**config.mk**
```make
export PLATFORM = asap7
export DESIGN_NAME = mem_word_seq
export DESIGN_NICKNAME = d
export VERILOG_FILES = /design/src/rtl/mem_seq_pkg.sv /design/src/rtl/mem_bit_serdes.sv /design/src/rtl/mem_word_seq.sv
export SDC_FILE = /design/constraint.sdc
export NUM_CORES = 1
export LEC_CHECK = 0
export ABC_AREA = 1
export BUFFER_PORTS_ARGS = -buffer_cell BUFx4_ASAP7_75t_R
export CORE_MARGIN = 1.2
export CORE_UTILIZATION = 49
export CORNER = TC
export CTS_BUF_LIST = BUFx4_ASAP7_75t_R BUFx8_ASAP7_75t_R
export CTS_CLUSTER_SIZE = 28
export DETAILED_ROUTE_END_ITERATION = 10
export GPL_ROUTABILITY_DRIVEN = 1
export PLACE_DENSITY = 0.75
export SLEW_MARGIN = 20
export SYNTH_ARGS = -nofsm -noshare
export SYNTH_HDL_FRONTEND = slang
export SYNTH_SLANG_ARGS = --single-unit
```
**constraint.sdc**
```tcl
# times in ps, capacitances in fF
create_clock -name clk -period 266 [get_ports clk]
set_input_delay 26.6 -clock clk [delete_from_list [all_inputs] [get_ports clk]]
set_output_delay 26.6 -clock clk [all_outputs]
set_load 1 [all_outputs]
```
**src/rtl/mem_seq_pkg.sv**
```systemverilog
// mem_seq_pkg: shared types and widths for the word-level memory sequencer
package mem_seq_pkg;
  typedef enum logic [1:0] {IDLE, XFER, RESP} state_t;
  localparam int DEF_WORD_W = 16;
  localparam int SEL_W = 2;
endpackage

```
**src/rtl/mem_bit_serdes.sv**
```systemverilog
// mem_bit_serdes: bit counter, write-word shift-out and read-word shift-in
module mem_bit_serdes #(
  parameter int WORD_W = 16
) (
  input  logic              clk,
  input  logic              rst,
  input  logic              load,
  input  logic              load_write,
  input  logic [WORD_W-1:0] load_word,
  input  logic              step,
  input  logic              mem_rdata,
  output logic              wbit,
  output logic              done,
  output logic [WORD_W-1:0] rword
);
  localparam int CW = $clog2(WORD_W);
  logic [CW-1:0] cnt_q, cnt_d;
  logic [WORD_W-1:0] wsh_q, wsh_d, rsh_q, rsh_d;
  logic wbit_q, wbit_d;
  assign done = step && cnt_q == CW'(WORD_W - 1);
  // rword is the completed word once the last bit is on mem_rdata
  assign rword = {mem_rdata, rsh_q[WORD_W-1:1]};
  assign wbit = wbit_q;
  always_comb begin
    cnt_d = cnt_q;
    wsh_d = wsh_q;
    rsh_d = rsh_q;
    wbit_d = wbit_q;
    if (load) begin
      cnt_d = '0;
      wsh_d = load_write ? load_word >> 1 : '0;
      wbit_d = load_write & load_word[0];
    end else if (step) begin
      cnt_d = done ? '0 : cnt_q + CW'(1);
      wsh_d = wsh_q >> 1;
      rsh_d = rword;
      wbit_d = !done & wsh_q[0];
    end
  end
  always_ff @(posedge clk or negedge rst)
    if (!rst) begin
      cnt_q <= '0;
      wsh_q <= '0;
      rsh_q <= '0;
      wbit_q <= 1'b0;
    end else begin
      cnt_q <= cnt_d;
      wsh_q <= wsh_d;
      rsh_q <= rsh_d;
      wbit_q <= wbit_d;
    end
endmodule

```
**src/rtl/mem_word_seq.sv**
```systemverilog
// mem_word_seq: word read/write initiator driving a bit-serial memory port
module mem_word_seq
  import mem_seq_pkg::*;
#(
  parameter int WORD_W = DEF_WORD_W,
  parameter int ADDR_W = 20,
  parameter int BANK_W = SEL_W
) (
  input  logic              clk,
  input  logic              rst,
  input  logic              cmd_valid,
  output logic              cmd_ready,
  input  logic              cmd_write,
  input  logic [BANK_W-1:0] cmd_bank,
  input  logic [ADDR_W-1:0] cmd_addr,
  input  logic [WORD_W-1:0] cmd_wdata,
  output logic              rsp_valid,
  input  logic              rsp_ready,
  output logic [WORD_W-1:0] rsp_rdata,
  output logic              rsp_write,
  output logic              mem_read_rq,
  output logic              mem_write_rq,
  output logic [ADDR_W-1:0] mem_addr,
  output logic              mem_wdata,
  output logic [BANK_W-1:0] mem_sel,
  input  logic              mem_rdata
);
  state_t state_q, state_d;
  logic rsp_valid_q, rsp_valid_d, rsp_write_q, rsp_write_d;
  logic [WORD_W-1:0] rsp_rdata_q, rsp_rdata_d;
  logic rd_q, rd_d, wr_q, wr_d;
  logic [ADDR_W-1:0] addr_q, addr_d;
  logic [BANK_W-1:0] sel_q, sel_d;
  logic accept, step, done;
  logic [WORD_W-1:0] rword;
  assign cmd_ready = state_q == IDLE;
  assign accept = cmd_ready && cmd_valid;
  assign step = state_q == XFER;
  assign rsp_valid = rsp_valid_q;
  assign rsp_write = rsp_write_q;
  assign rsp_rdata = rsp_rdata_q;
  assign mem_read_rq = rd_q;
  assign mem_write_rq = wr_q;
  assign mem_addr = addr_q;
  assign mem_sel = sel_q;
  mem_bit_serdes #(.WORD_W(WORD_W)) u_serdes (
    .clk, .rst, .load(accept), .load_write(cmd_write), .load_word(cmd_wdata),
    .step, .mem_rdata, .wbit(mem_wdata), .done, .rword
  );
  // mem_* registers carry the latched command during XFER and are zero elsewhere
  always_comb begin
    state_d = state_q;
    rsp_valid_d = rsp_valid_q;
    rsp_write_d = rsp_write_q;
    rsp_rdata_d = rsp_rdata_q;
    rd_d = rd_q;
    wr_d = wr_q;
    addr_d = addr_q;
    sel_d = sel_q;
    if (accept) begin
      state_d = XFER;
      rd_d = !cmd_write;
      wr_d = cmd_write;
      addr_d = cmd_addr;
      sel_d = cmd_bank;
    end else if (done) begin
      state_d = RESP;
      rd_d = 1'b0;
      wr_d = 1'b0;
      addr_d = '0;
      sel_d = '0;
      rsp_valid_d = 1'b1;
      rsp_write_d = wr_q;
      rsp_rdata_d = rd_q ? rword : '0;
    end else if (step) begin
      addr_d = addr_q + ADDR_W'(1);
    end else if (state_q == RESP && rsp_ready) begin
      state_d = IDLE;
      rsp_valid_d = 1'b0;
    end
  end
  always_ff @(posedge clk or negedge rst)
    if (!rst) begin
      state_q <= IDLE;
      rsp_valid_q <= 1'b0;
      rsp_write_q <= 1'b0;
      rsp_rdata_q <= '0;
      rd_q <= 1'b0;
      wr_q <= 1'b0;
      addr_q <= '0;
      sel_q <= '0;
    end else begin
      state_q <= state_d;
      rsp_valid_q <= rsp_valid_d;
      rsp_write_q <= rsp_write_d;
      rsp_rdata_q <= rsp_rdata_d;
      rd_q <= rd_d;
      wr_q <= wr_d;
      addr_q <= addr_d;
      sel_q <= sel_d;
    end
endmodule

```
# Yosys cells after proc, flatten, opt, wreduce, memory -nomap -nowiden
# Cells that the tools add are included.
classes:
  add_sub_neg: 2
  mul: 0
  div: 0
  order_cmp: 0
  eq_ne: 5
  n_shift: 0
  mux: 24
  n_bitwise: 3
  n_reduce_logical: 15
op_table:
  columns: ["op", "n"]
  rows:
  - ["20-bit two-way mux", 3]
  - ["16-bit two-way mux", 3]
  - ["20-bit by 1-bit adder with 20-bit output (second input constant)", 1]
  - ["15-bit two-way mux", 1]
  - ["2-bit two-way mux", 6]
  - ["4-bit two-way mux", 3]
  - ["1-bit two-way mux", 8]
  - ["2-bit AND reduction", 3]
  - ["2-bit nonzero test", 3]
  - ["3-bit nonzero test", 2]
  - ["4-bit by 1-bit adder with 4-bit output (second input constant)", 1]
  - ["4-bit equality test (second input constant)", 1]
  - ["1-bit logical AND", 3]
  - ["3-bit != test (second input constant)", 1]
  - ["3-bit AND reduction", 1]
  - ["1-bit bitwise AND", 2]
  - ["2-bit by 1-bit equality test with 1-bit output (second input constant)", 1]
  - ["2-bit equality test (second input constant)", 1]
  - ["1-bit logical NOT", 2]
  - ["2-bit logical NOT", 1]
  - ["2-bit != test (second input constant)", 1]
  - ["1-bit NOT", 1]
totals:
  regBits: 81
  latchBits: 0
  ram_bits: 0
  rom_bits: 0
  inputBits: 44
  out_inout_bits: 44
  word_cells: 61
  memories: 0

# Longest topological paths before layout
# Gate-level depths: netlist (run 1).
depth:
  word_depth: 6
  mapped_depth: 8
  depth_no_buf: 7

# Modules after synthesis
# Synthesis (run 1) repeated with hierarchy kept, for this count alone.
hier_totals:
  hier_cells: 478
  hier_area_um2: 66.441
modules_own_cells:
  columns: ["module", "instances", "cells_each", "area_each_um2", "seq_area_each_um2"]
  rows:
  - ["mem_word_seq", 1, 298, 40.037, 16.680]
  - ["mem_bit_serdes", 1, 180, 26.404, 13.268]

# Worst setup path before layout (run 1)
# No wires, ideal clock.
synth_path:
  path_kind: "register to register"
  from: "register state_q[0]"
  to: "register addr_q[13] (netlist: mem_addr[13])"
  arrival_time_ps: 232.8
  required_time_ps: 241.1
  path_slack_ps: 8.4
  path_stages_with_launch: 7
  n_path_buf: 0
  synth_period_minus_slack_ps: 257.6
  cell_sequence: "DFFASRHQNx1 -> NOR2x2 -> INVx2 -> NOR2x1 -> INVx1 -> AO21x1 -> OAI21x1"
synth_between:
  elab_chain_len: 4
synth_rtl:
  columns: ["element", "line", "source"]
  rows:
  - ["start: declaration", "mem_word_seq.sv:28", "state_t state_q, state_d;"]
  - ["start signal: assignment", "mem_word_seq.sv:93", "state_q <= state_d;"]
  - ["2-bit by 1-bit equality test with 1-bit output", "mem_word_seq.sv:38", "assign step = state_q == XFER;"]
  - ["1-bit logical AND", "mem_bit_serdes.sv:20", "assign done = step && cnt_q == CW'(WORD_W - 1);"]
  - ["20-bit two-way mux", "mem_word_seq.sv:66", "end else if (done) begin"]
  - ["20-bit two-way mux", "mem_word_seq.sv:60", "if (accept) begin"]
  - ["end signal: assignment", "mem_word_seq.sv:99", "addr_q <= addr_d;"]
  - ["end: declaration", "mem_word_seq.sv:32", "logic [ADDR_W-1:0] addr_q, addr_d;"]
# Several ways; a longest one is shown, not always the timed one.
# A chain may end at the register's enable or synchronous reset.

# Final worst setup path (run 1)
layout_path:
  from: "register state_q[0]"
  to: "register addr_q[2] (netlist: mem_addr[2])"
# Same word-level chain as after synthesis.

==> flow_summary_export.csv, run 1 <==
group,metric,value,unit
sta,finalClockSkew,4.12,ps
layout,drive_above_1_share,0.306,
grt,grt_use_total,0.0853,
synthesis,avgSynthCellArea,0.146,um^2
floorplan,initial_utilization,0.508,
sta,tightest_slew,203,ps
setup_path,critical_path_class,"reg -> reg",
placed_design,port_buffers,87,
route,wl_per_cell,1.73,um
route,drt_wl_total,1240,um
synthesis,syn_area,60.8,um^2
sta,tns,0,ps
route,vias_per_cell,6.38,
sta,drv_slew,0,
setup_path,cp.required,312,ps
synthesis,syn-instance-count,417,
setup_path,setup.worst_path.start_class,"flop",
layout,fin_cells,718,
floorplan,die_x,13.5,um
clocking,clk_pin_slew,25,ps
clocking,cts_made_buffers,9,
clocking,h-tree-depth,3,
floorplan,coreArea,120,um^2
placed_design,dp_cells,660,
sta,fin_ws,9.55,ps
grt,grt_pass1_vias,4396,
grt,grt_max_degree,80,
power_and_ir_drop,peakVddDrop,0.00919,V
grt,overflow,0,
floorplan,row_count,40,
clocking,tritoncts,"done",
floorplan,die_y,13.5,um
floorplan,floorplan.io_pins,88,
min_path,hp-class,"in -> reg",
synthesis,yosys_warnings,1,
synthesis,synthFlopType,"DFFASRHQNx1",
layout,fillers,641,
synthesis,synth_area_leaders,"DFFASRHQNx1 (49%), AOI22x1 (6.7%), AO21x1 (5.8%)",
run_status,status,"finished clean",
sta,hold_viol_final,0,
sta,relSlewSlack,0.366,
route,vias,4579,
layout,final_util,0.670,
placed_design,dp_hpwl,903,um
min_path,worstHoldPathCells,4,
synthesis,ys_ff_latch,79,
layout,antenna_cells,0,
power_and_ir_drop,p_per_area,22700,nW/um^2
synthesis,yosysTopAreaCell,"DFFASRHQNx1",
placed_design,place_ws,6.43,ps
placed_design,gp_congestion,0.557,
sta,rsz0062_at_grt,"no",
clocking,root_buffer,"BUFx4",
layout,area_growth,31.7,%
setup_path,rr_worst_depth,6,
run,maxCapViolCount,0,
sta,hold_ws,3.93,ps
sta,timing.final.crit_share,0.964,
clocking,clk_latency,64,ps
route,drt_iter0_markers,137,
synthesis,synth_cell_type_count,33,
grt,grt_pass1_wl,2040,um
setup_path,reg2reg_slack,10,ps
setup_path,critPathMaxFanout,7,
clocking,cts_buffer_depth,2,
route,ant_nets,0,
power_and_ir_drop,total_leakage_power,0.0569,uW
route,drc,0,
route,dr.pass1.iters,6,
floorplan,die-area,183,um^2
setup_path,cp.arrival,302,ps
clocking,cts.sinks,79,
layout,num-nets-final,677,
setup_path,worst_setup_path_end_kind,"flop",
sta,finalSetupViolCount,0,
synthesis,synth.top_cell.area_share,0.493,
synthesis,yosysSeqAreaShare,0.493,
sta,final.min_clock_period,256,ps
sta,timing.fmax,3.90,GHz
synthesis,synth-async-reset-ratio,1.00,
per-stage QoR:
step	instance area, um^2	power [uW]
2_1_floorplan	64.2	1340
3_3_place_gp	75.4	1590
3_5_place_dp	75.4	1610
4_1_cts	79.8	1820
5_1_grt	80.1	1890
6_report	80.1	1820
worst max-delay path, stage by stage (launching register included):
cell and delay [ps]:
DFFASRHQNx1 83, AND3x4 42, NOR2x2 23, NOR2x1 29
NAND2x1 22, AND2x2 26, OAI21x1 12
placed cells by master, fill, tap and decap left out, drive strengths merged, types with 19 or more instances in the layout:
master	n
AND3	23
AO21	41
AO32	19
AOI22	28
BUF	158
DFFASRHQN	79
INV	81
NAND2	42
NOR2	31
OAI21	25
TIEHI	79
timing repair:
action                     CTS  global route
setup endpoints to repair    1             5
hold buffers                39             1
setup buffers                0             2
hold endpoints to repair    41             1
resized for setup            1             0
worst paths after layout:
check	startpoint	endpoint
max in group asynchronous	rst	rsp_rdata[0]
setup / recovery	state_q[0]	mem_addr[2]
setup reg to reg	state_q[0]	mem_addr[2]
hold / removal	cmd_addr[13]	mem_addr[13]
hold reg to reg	rsp_rdata[0]	rsp_rdata[0]
min in group asynchronous	rst	u_serdes.wsh_q[10]
synthesized netlist by cell type (all sizes together), types with 7 or more instances:
cell type and count:
OAI21 25, AO32 19, AO21 41, INV 76, DFFASRHQN 79, BUF 20
NAND2 42, AND3 23, NOR2 31, XOR2 7, AOI22 28, AND2 8
state kept, by name (all words and copies together), names as in the netlist:
| name | cells |
|---|---|
| mem_addr | 20 |
| mem_read_rq | 1 |
| mem_sel | 2 |
| mem_write_rq | 1 |
| rsp_rdata | 16 |
| rsp_valid | 1 |
| rsp_write | 1 |
| state_q | 2 |
| u_serdes.cnt_q | 4 |
| u_serdes.rsh_q | 15 |
| u_serdes.wbit | 1 |
| u_serdes.wsh_q | 15 |
layer usage:
metal	track usage	wire length [um]	vias to the layer above
M1	-	-	1733
M2	0.190	434	2484
M3	0.171	626	301
M4	0.0267	121	61
M5	0.0313	57	0
M6	0	0	0
M7	0	0	-
kinds of logic after synthesis:
family                 share of synthesized area
XOR/XNOR                                  0.0185
AO/OA/AOI/OAI                              0.234
AND/OR/NAND/NOR                            0.169
other                                   0.000720
flip-flops                                 0.493
buffers and inverters                     0.0856
report_power, final:
group	leakage [uW]	switching [uW]	internal, uW
logic	0.0421	502	462
clock network	0.00177	125	82.8
registers	0.0130	101	544
total	0.0569	728	1090
cell type report:
type	count	area, um^2	share of cell area
Tap cell	80	2.33	0.0291
Clock buffer	11	1.12	0.0140
Multi-Input combinational cell	241	25.6	0.320
Sequential cell	79	29.9	0.374
Inverter	76	3.44	0.0430
Tie cell	79	3.46	0.0432
Clock inverter	5	0.408	0.00510
Timing Repair Buffer	147	13.8	0.172
No activity file was read; power rests on OpenSTA's default activity.
==> run 2, diff against run 1 <==
PLACE_DENSITY = 0.81   (was 0.75)
==> run 2 against run 1 <==
  * Non-clock buffer count is the same
  * Worst hold slack improved by 0.64 ps
  * Register-to-register slack is essentially flat
  * Count of clock-buffer cells in the layout is the same
  * Critical path depth rose by 1
  * First-iteration DRC count grew 6.6%
  * Die area stayed put
  * Setup slack gained 0.15 ps
  * Sequential power hardly changed
  * Critical endpoint unchanged
  * Highest routed layer unchanged
==> flow_summary_export.csv, run 2 (synthesis results as in run 1) <==
group,metric,value,unit
run_status,status,"finished clean",
floorplan,die-area,183,um^2
setup_path,endpoint,"mem_addr[2]",
sta,tightest_slew,216,ps
route,vias_per_cell,6.49,
layout,area_growth,31.6,%
route,wl_per_cell,1.80,um
layout,final_common_cell,"BUFx4",
sta,timing.fmax,3.90,GHz
route,drt_iter0_markers,146,
clocking,cts_buffer_depth,2,
layout,drive_above_1_share,0.303,
power_and_ir_drop,total_leakage_power,0.0570,uW
setup_path,worst_setup_path_end_kind,"flop",
grt,busiest_layer,"M2",
grt,grt_util_m3,0.189,
setup_path,cp.arrival,302,ps
sta,drv_slew,0,
setup_path,critical_path_class,"reg -> reg",
floorplan,coreArea,120,um^2
sta,tns,0,ps
route,drc,0,
grt,grt_pass1_wl,2120,um
sta,finalSetupViolCount,0,
floorplan,die_y,13.5,um
setup_path,r2r_end,"mem_addr[2]",
clocking,clk_latency,63,ps
placed_design,port_buffers,87,
layout,fillers,594,
setup_path,setup.worst_path.start_class,"flop",
grt,grt_max_degree,80,
sta,timing.final.crit_share,0.964,
setup_path,critPathMaxFanout,6,
setup_path,cp.required,312,ps
floorplan,die_x,13.5,um
floorplan,row_count,40,
setup_path,crit-reg2reg-launch,"state_q[1]",
clocking,h-tree-depth,3,
min_path,hp-class,"in -> reg",
power_and_ir_drop,power.total,1820,uW
sta,final.min_clock_period,256,ps
layout,final_cell_mix,"BUFx4 (97), DFFASRHQNx1 (79), TIEHIx1 (79), INVx1 (71)",
route,ant_nets,0,
clocking,cts.sinks,79,
setup_path,rr_worst_depth,7,
route,vias,4648,
sta,finalClockSkew,4.11,ps
route,dr.pass1.iters,4,
placed_design,dp_hpwl,933,um
floorplan,floorplan.io_pins,88,
sta,hold_viol_final,0,
grt,grt_use_total,0.0890,
power_and_ir_drop,peakVddDrop,0.00916,V
grt,m2_usage,0.191,
clocking,cts_made_buffers,9,
clocking,tritoncts,"done",
clocking,root_buffer,"BUFx4",
layout,num-nets-final,677,
layout,antenna_cells,0,
route,drt_wl_total,1290,um
grt,overflow,0,
grt,grtUsagem4,0.0236,
clocking,clk_pin_slew,25,ps
sta,relSlewSlack,0.326,
power_and_ir_drop,p_per_area,22800,nW/um^2
sta,rsz0062_at_grt,"no",
placed_design,gp_congestion,0.548,
floorplan,initial_utilization,0.508,
setup_path,cp-startpoint,"state_q[1]",
run,maxCapViolCount,0,
layout,largest_reg_flops,20,
grt,grt_pass1_vias,4512,
setup_path,reg2reg_slack,10,ps
## run 2: cell types whose count changed in the layout (fill, tap and decap cells not counted), sizes merged
cell  before  now
INV       81   79
## run 2: area by class of cell
cell class	count	area (um^2)	share of cell area
sequential	79	29.9	0.374
tap	80	2.33	0.0292
inverter	76	3.44	0.0430
multi-input combinational	241	25.6	0.320
tie	79	3.46	0.0432
clock inverter	3	0.248	0.00310
clock buffer	11	1.20	0.0149
timing repair buffer	147	13.8	0.172
## run 2: how the worst min path moves through the flow
| stage | from | endpoint | slack (ps) | depth (start not counted) |
|---|---|---|---|---|
| 2_1_floorplan | rst | mem_addr[0] | 5 | 0 |
| 3_3_place_gp | cmd_write | mem_read_rq | 50 | 2 |
| 3_5_place_dp | cmd_write | mem_read_rq | 50 | 2 |
| 4_1_cts | rst | mem_addr[3] | 0.7 | 1 |
| 5_1_grt | cmd_bank[0] | mem_sel[0] | 3 | 3 |
| 6_report | mem_rdata | u_serdes.rsh_q[15] | 5 | 3 |
## run 2: timing repair
| action | in CTS | in global routing |
|---|---|---|
| setup endpoints to repair | 1 | 1 |
| hold buffers | 38 | 1 |
| setup buffers | 0 | 1 |
| gates resized for setup | 1 | 0 |
| endpoints found under the hold margin | 38 | 7 |
## run 2: report_power, final
group	internal (uW)	leakage [uW]	switching, uW
sequential	544	0.0130	102
combinational	464	0.0422	506
clock	85.2	0.00171	119
## run 2: through the flow
stage / setup WS, ps / utilization / std cells / area [um^2] / hold WS, ps
final: 9.70 / 0.669 / 716 / 80.0 / 4.57
after global routing: 0.780 / 0.669 / 716 / 80.0 / 2.75
after CTS: 10.3 / 0.668 / 714 / 79.8 / 0.655
after detailed placement: 13.7 / 0.632 / 662 / 75.6 / 49.9
after global placement: 21.5 / 0.632 / 662 / 75.6 / 49.5
after floorplan: 8.37 / - / 495 / 64.2 / 5.44
## run 2: critical path, cell delays in order (launching register included)
cell and delay [ps]:
DFFASRHQNx1 79, INVx2 19, NOR2x2 23, NOR2x2 27, NOR2x1 27, NAND2x1 23
AND2x2 26, OAI21x1 12
## run 2: layer usage
layer	vias to the layer above	wire [um]	part of all wire
M7	-	0	0
M6	0	0	0
M5	0	57	0.044
M4	66	122	0.094
M3	304	671	0.52
M2	2547	441	0.34
M1	1731	-	-
==> run 3, diff against run 2 <==
MAX_ROUTING_LAYER = M5   (was not set)
PLACE_DENSITY = 0.78   (was 0.81)
SETUP_SLACK_MARGIN = 5.0   (was not set)
clock period = 270 ps   (was 266 ps; I/O delays follow)
==> run 3 against run 2 <==
  * The run now ends with hold timing unresolved
  * Via count decreased by 1.8%
  * Sequential share of layout area rose by 0.14 points
  * Clock skew rose by 0.18 ps
  * Cell count down 0.28%
  * Critical path type unchanged
  * Highest routed layer unchanged
==> flow_summary_export.csv, run 3 (synthesis results as in run 1) <==
group,metric,value,unit
route,drt_iter0_markers,124,
power_and_ir_drop,total_leakage_power,0.0563,uW
grt,overflow,0,
clocking,root_buffer,"BUFx4",
min_path,hp-class,"in -> async",
route,wl_per_cell,1.76,um
grt,grt_pass1_vias,4371,
layout,fin_cells,714,
floorplan,die_x,13.5,um
route,dr.pass1.iters,3,
layout,area_growth,31.1,%
floorplan,die-area,183,um^2
floorplan,initial_utilization,0.508,
clocking,tritoncts,"done",
sta,relSlewSlack,0.303,
setup_path,cp.arrival,314,ps
grt,busiest_layer,"M2",
grt,grt_pass1_wl,2080,um
sta,tns,0,ps
run_status,violations,"hold timing",
route,vias_per_cell,6.39,
sta,drv_slew,0,
clocking,clk_latency,64,ps
setup_path,rr_worst_depth,7,
setup_path,setup.worst_path.start_class,"flop",
layout,fillers,608,
grt,grtUsagem4,0.0179,
clocking,postCtsSetupBuffers,0,
run,maxCapViolCount,0,
floorplan,floorplan.io_pins,88,
sta,rsz0062_at_grt,"no",
layout,num-nets-final,673,
grt,m2_usage,0.201,
route,vias,4565,
sta,finalSetupViolCount,0,
grt,grt_use_total,0.113,
grt,grt_util_m3,0.169,
power_and_ir_drop,peakVddDrop,0.00945,V
sta,timing.final.crit_share,0.946,
clocking,cts_buffer_depth,2,
power_and_ir_drop,p_per_area,22400,nW/um^2
placed_design,place_ws,17.8,ps
sta,hold_viol_final,3,
floorplan,coreArea,120,um^2
setup_path,crit-reg2reg-launch,"u_serdes.cnt_q[1]",
sta,finalClockSkew,4.30,ps
floorplan,row_count,40,
sta,hold_ws,-0.816,ps
run_status,status,"finished, violations left",
placed_design,dp_hpwl,905,um
setup_path,cp.required,328,ps
route,drt_wl_total,1250,um
clocking,h-tree-depth,3,
placed_design,gp_congestion,0.618,
layout,antenna_cells,0,
layout,drive_above_1_share,0.301,
setup_path,critPathMaxFanout,16,
layout,final_cell_mix,"BUFx4 (96), DFFASRHQNx1 (79), TIEHIx1 (79), INVx1 (71)",
setup_path,critical_path_class,"reg -> reg",
floorplan,die_y,13.5,um
setup_path,reg2reg_slack,15,ps
sta,fin_ws,14.6,ps
sta,final.min_clock_period,255,ps
layout,largest_reg_flops,20,
clocking,cts.sinks,79,
layout,final_common_cell,"BUFx4",
placed_design,port_buffers,87,
setup_path,r2r_end,"mem_addr[14]",
clocking,clk_pin_slew,25,ps
sta,tightest_slew,223,ps
placed_design,dp_cells,658,
sta,timing.fmax,3.92,GHz
setup_path,worst_setup_path_end_kind,"flop",
grt,grt_max_degree,80,
route,ant_nets,0,
clocking,cts_made_buffers,9,
route,drc,0,
run 3: cell count changes in the layout (fill, tap and decap cells not counted), sizes merged:
cell and delta:
BUF -5, INV +3
run 3: worst max path at each step:
stage,from,to,slack (ps)
global route,u_serdes.cnt_q[1],mem_addr[14],5
CTS,u_serdes.cnt_q[1],mem_addr[14],15
floorplan,state_q[0],mem_addr[13],12
finish,u_serdes.cnt_q[1],mem_addr[14],15
detailed placement,u_serdes.cnt_q[1],rsp_rdata[0],18
global placement,u_serdes.cnt_q[1],rsp_rdata[0],24
run 3: layer usage:
layer	routed length [um]	share of wire
M2	455	0.36
M3	623	0.50
M4	109	0.087
M5	64	0.051
M6	0	0
M7	0	0
run 3: worst max-delay path, stage by stage (launching register included):
cell and delay, ps:
DFFASRHQNx1 71, OR3x2 47, NOR2x2 16, BUFx3 33, NOR2x1 19, INVx1 25
OR2x2 29, OAI21x1 9
run 3: cell type report:
type                            count  area, um^2  share of cell area
Inverter                           76        3.44              0.0432
Clock inverter                      6       0.539             0.00677
Clock buffer                       10        1.09              0.0137
Timing Repair Buffer              143        13.3               0.167
Sequential cell                    79        29.9               0.376
Tie cell                           79        3.46              0.0434
Multi-Input combinational cell    241        25.6               0.321
Tap cell                           80        2.33              0.0293
run 3: what timing repair did:
item	4_1_cts	5_1_grt
setup endpoints to repair	1	0
hold endpoints to repair	39	1
hold buffers	39	1
resized for setup	1	0
run 3: power breakdown:
| group | leakage (uW) | total [uW] | switching, uW | internal [uW] |
|---|---|---|---|---|
| Clock | 0.00195 | 213 | 129 | 84.0 |
| Sequential | 0.0130 | 638 | 103 | 536 |
| Combinational | 0.0413 | 936 | 492 | 444 |
| Total | 0.0563 | 1790 | 724 | 1060 |
run 3: stage by stage:
stage	power (uW)	instance area, um^2	utilization	hold WS (ps)
CTS	1790	79.6	0.666	0.512
global placement	1560	75.1	0.629	50.2
floorplan	1320	64.2	-	5.84
detailed placement	1570	75.1	0.629	50.7
global route	1860	79.7	0.667	0.294
finish	1790	79.7	0.667	-0.816
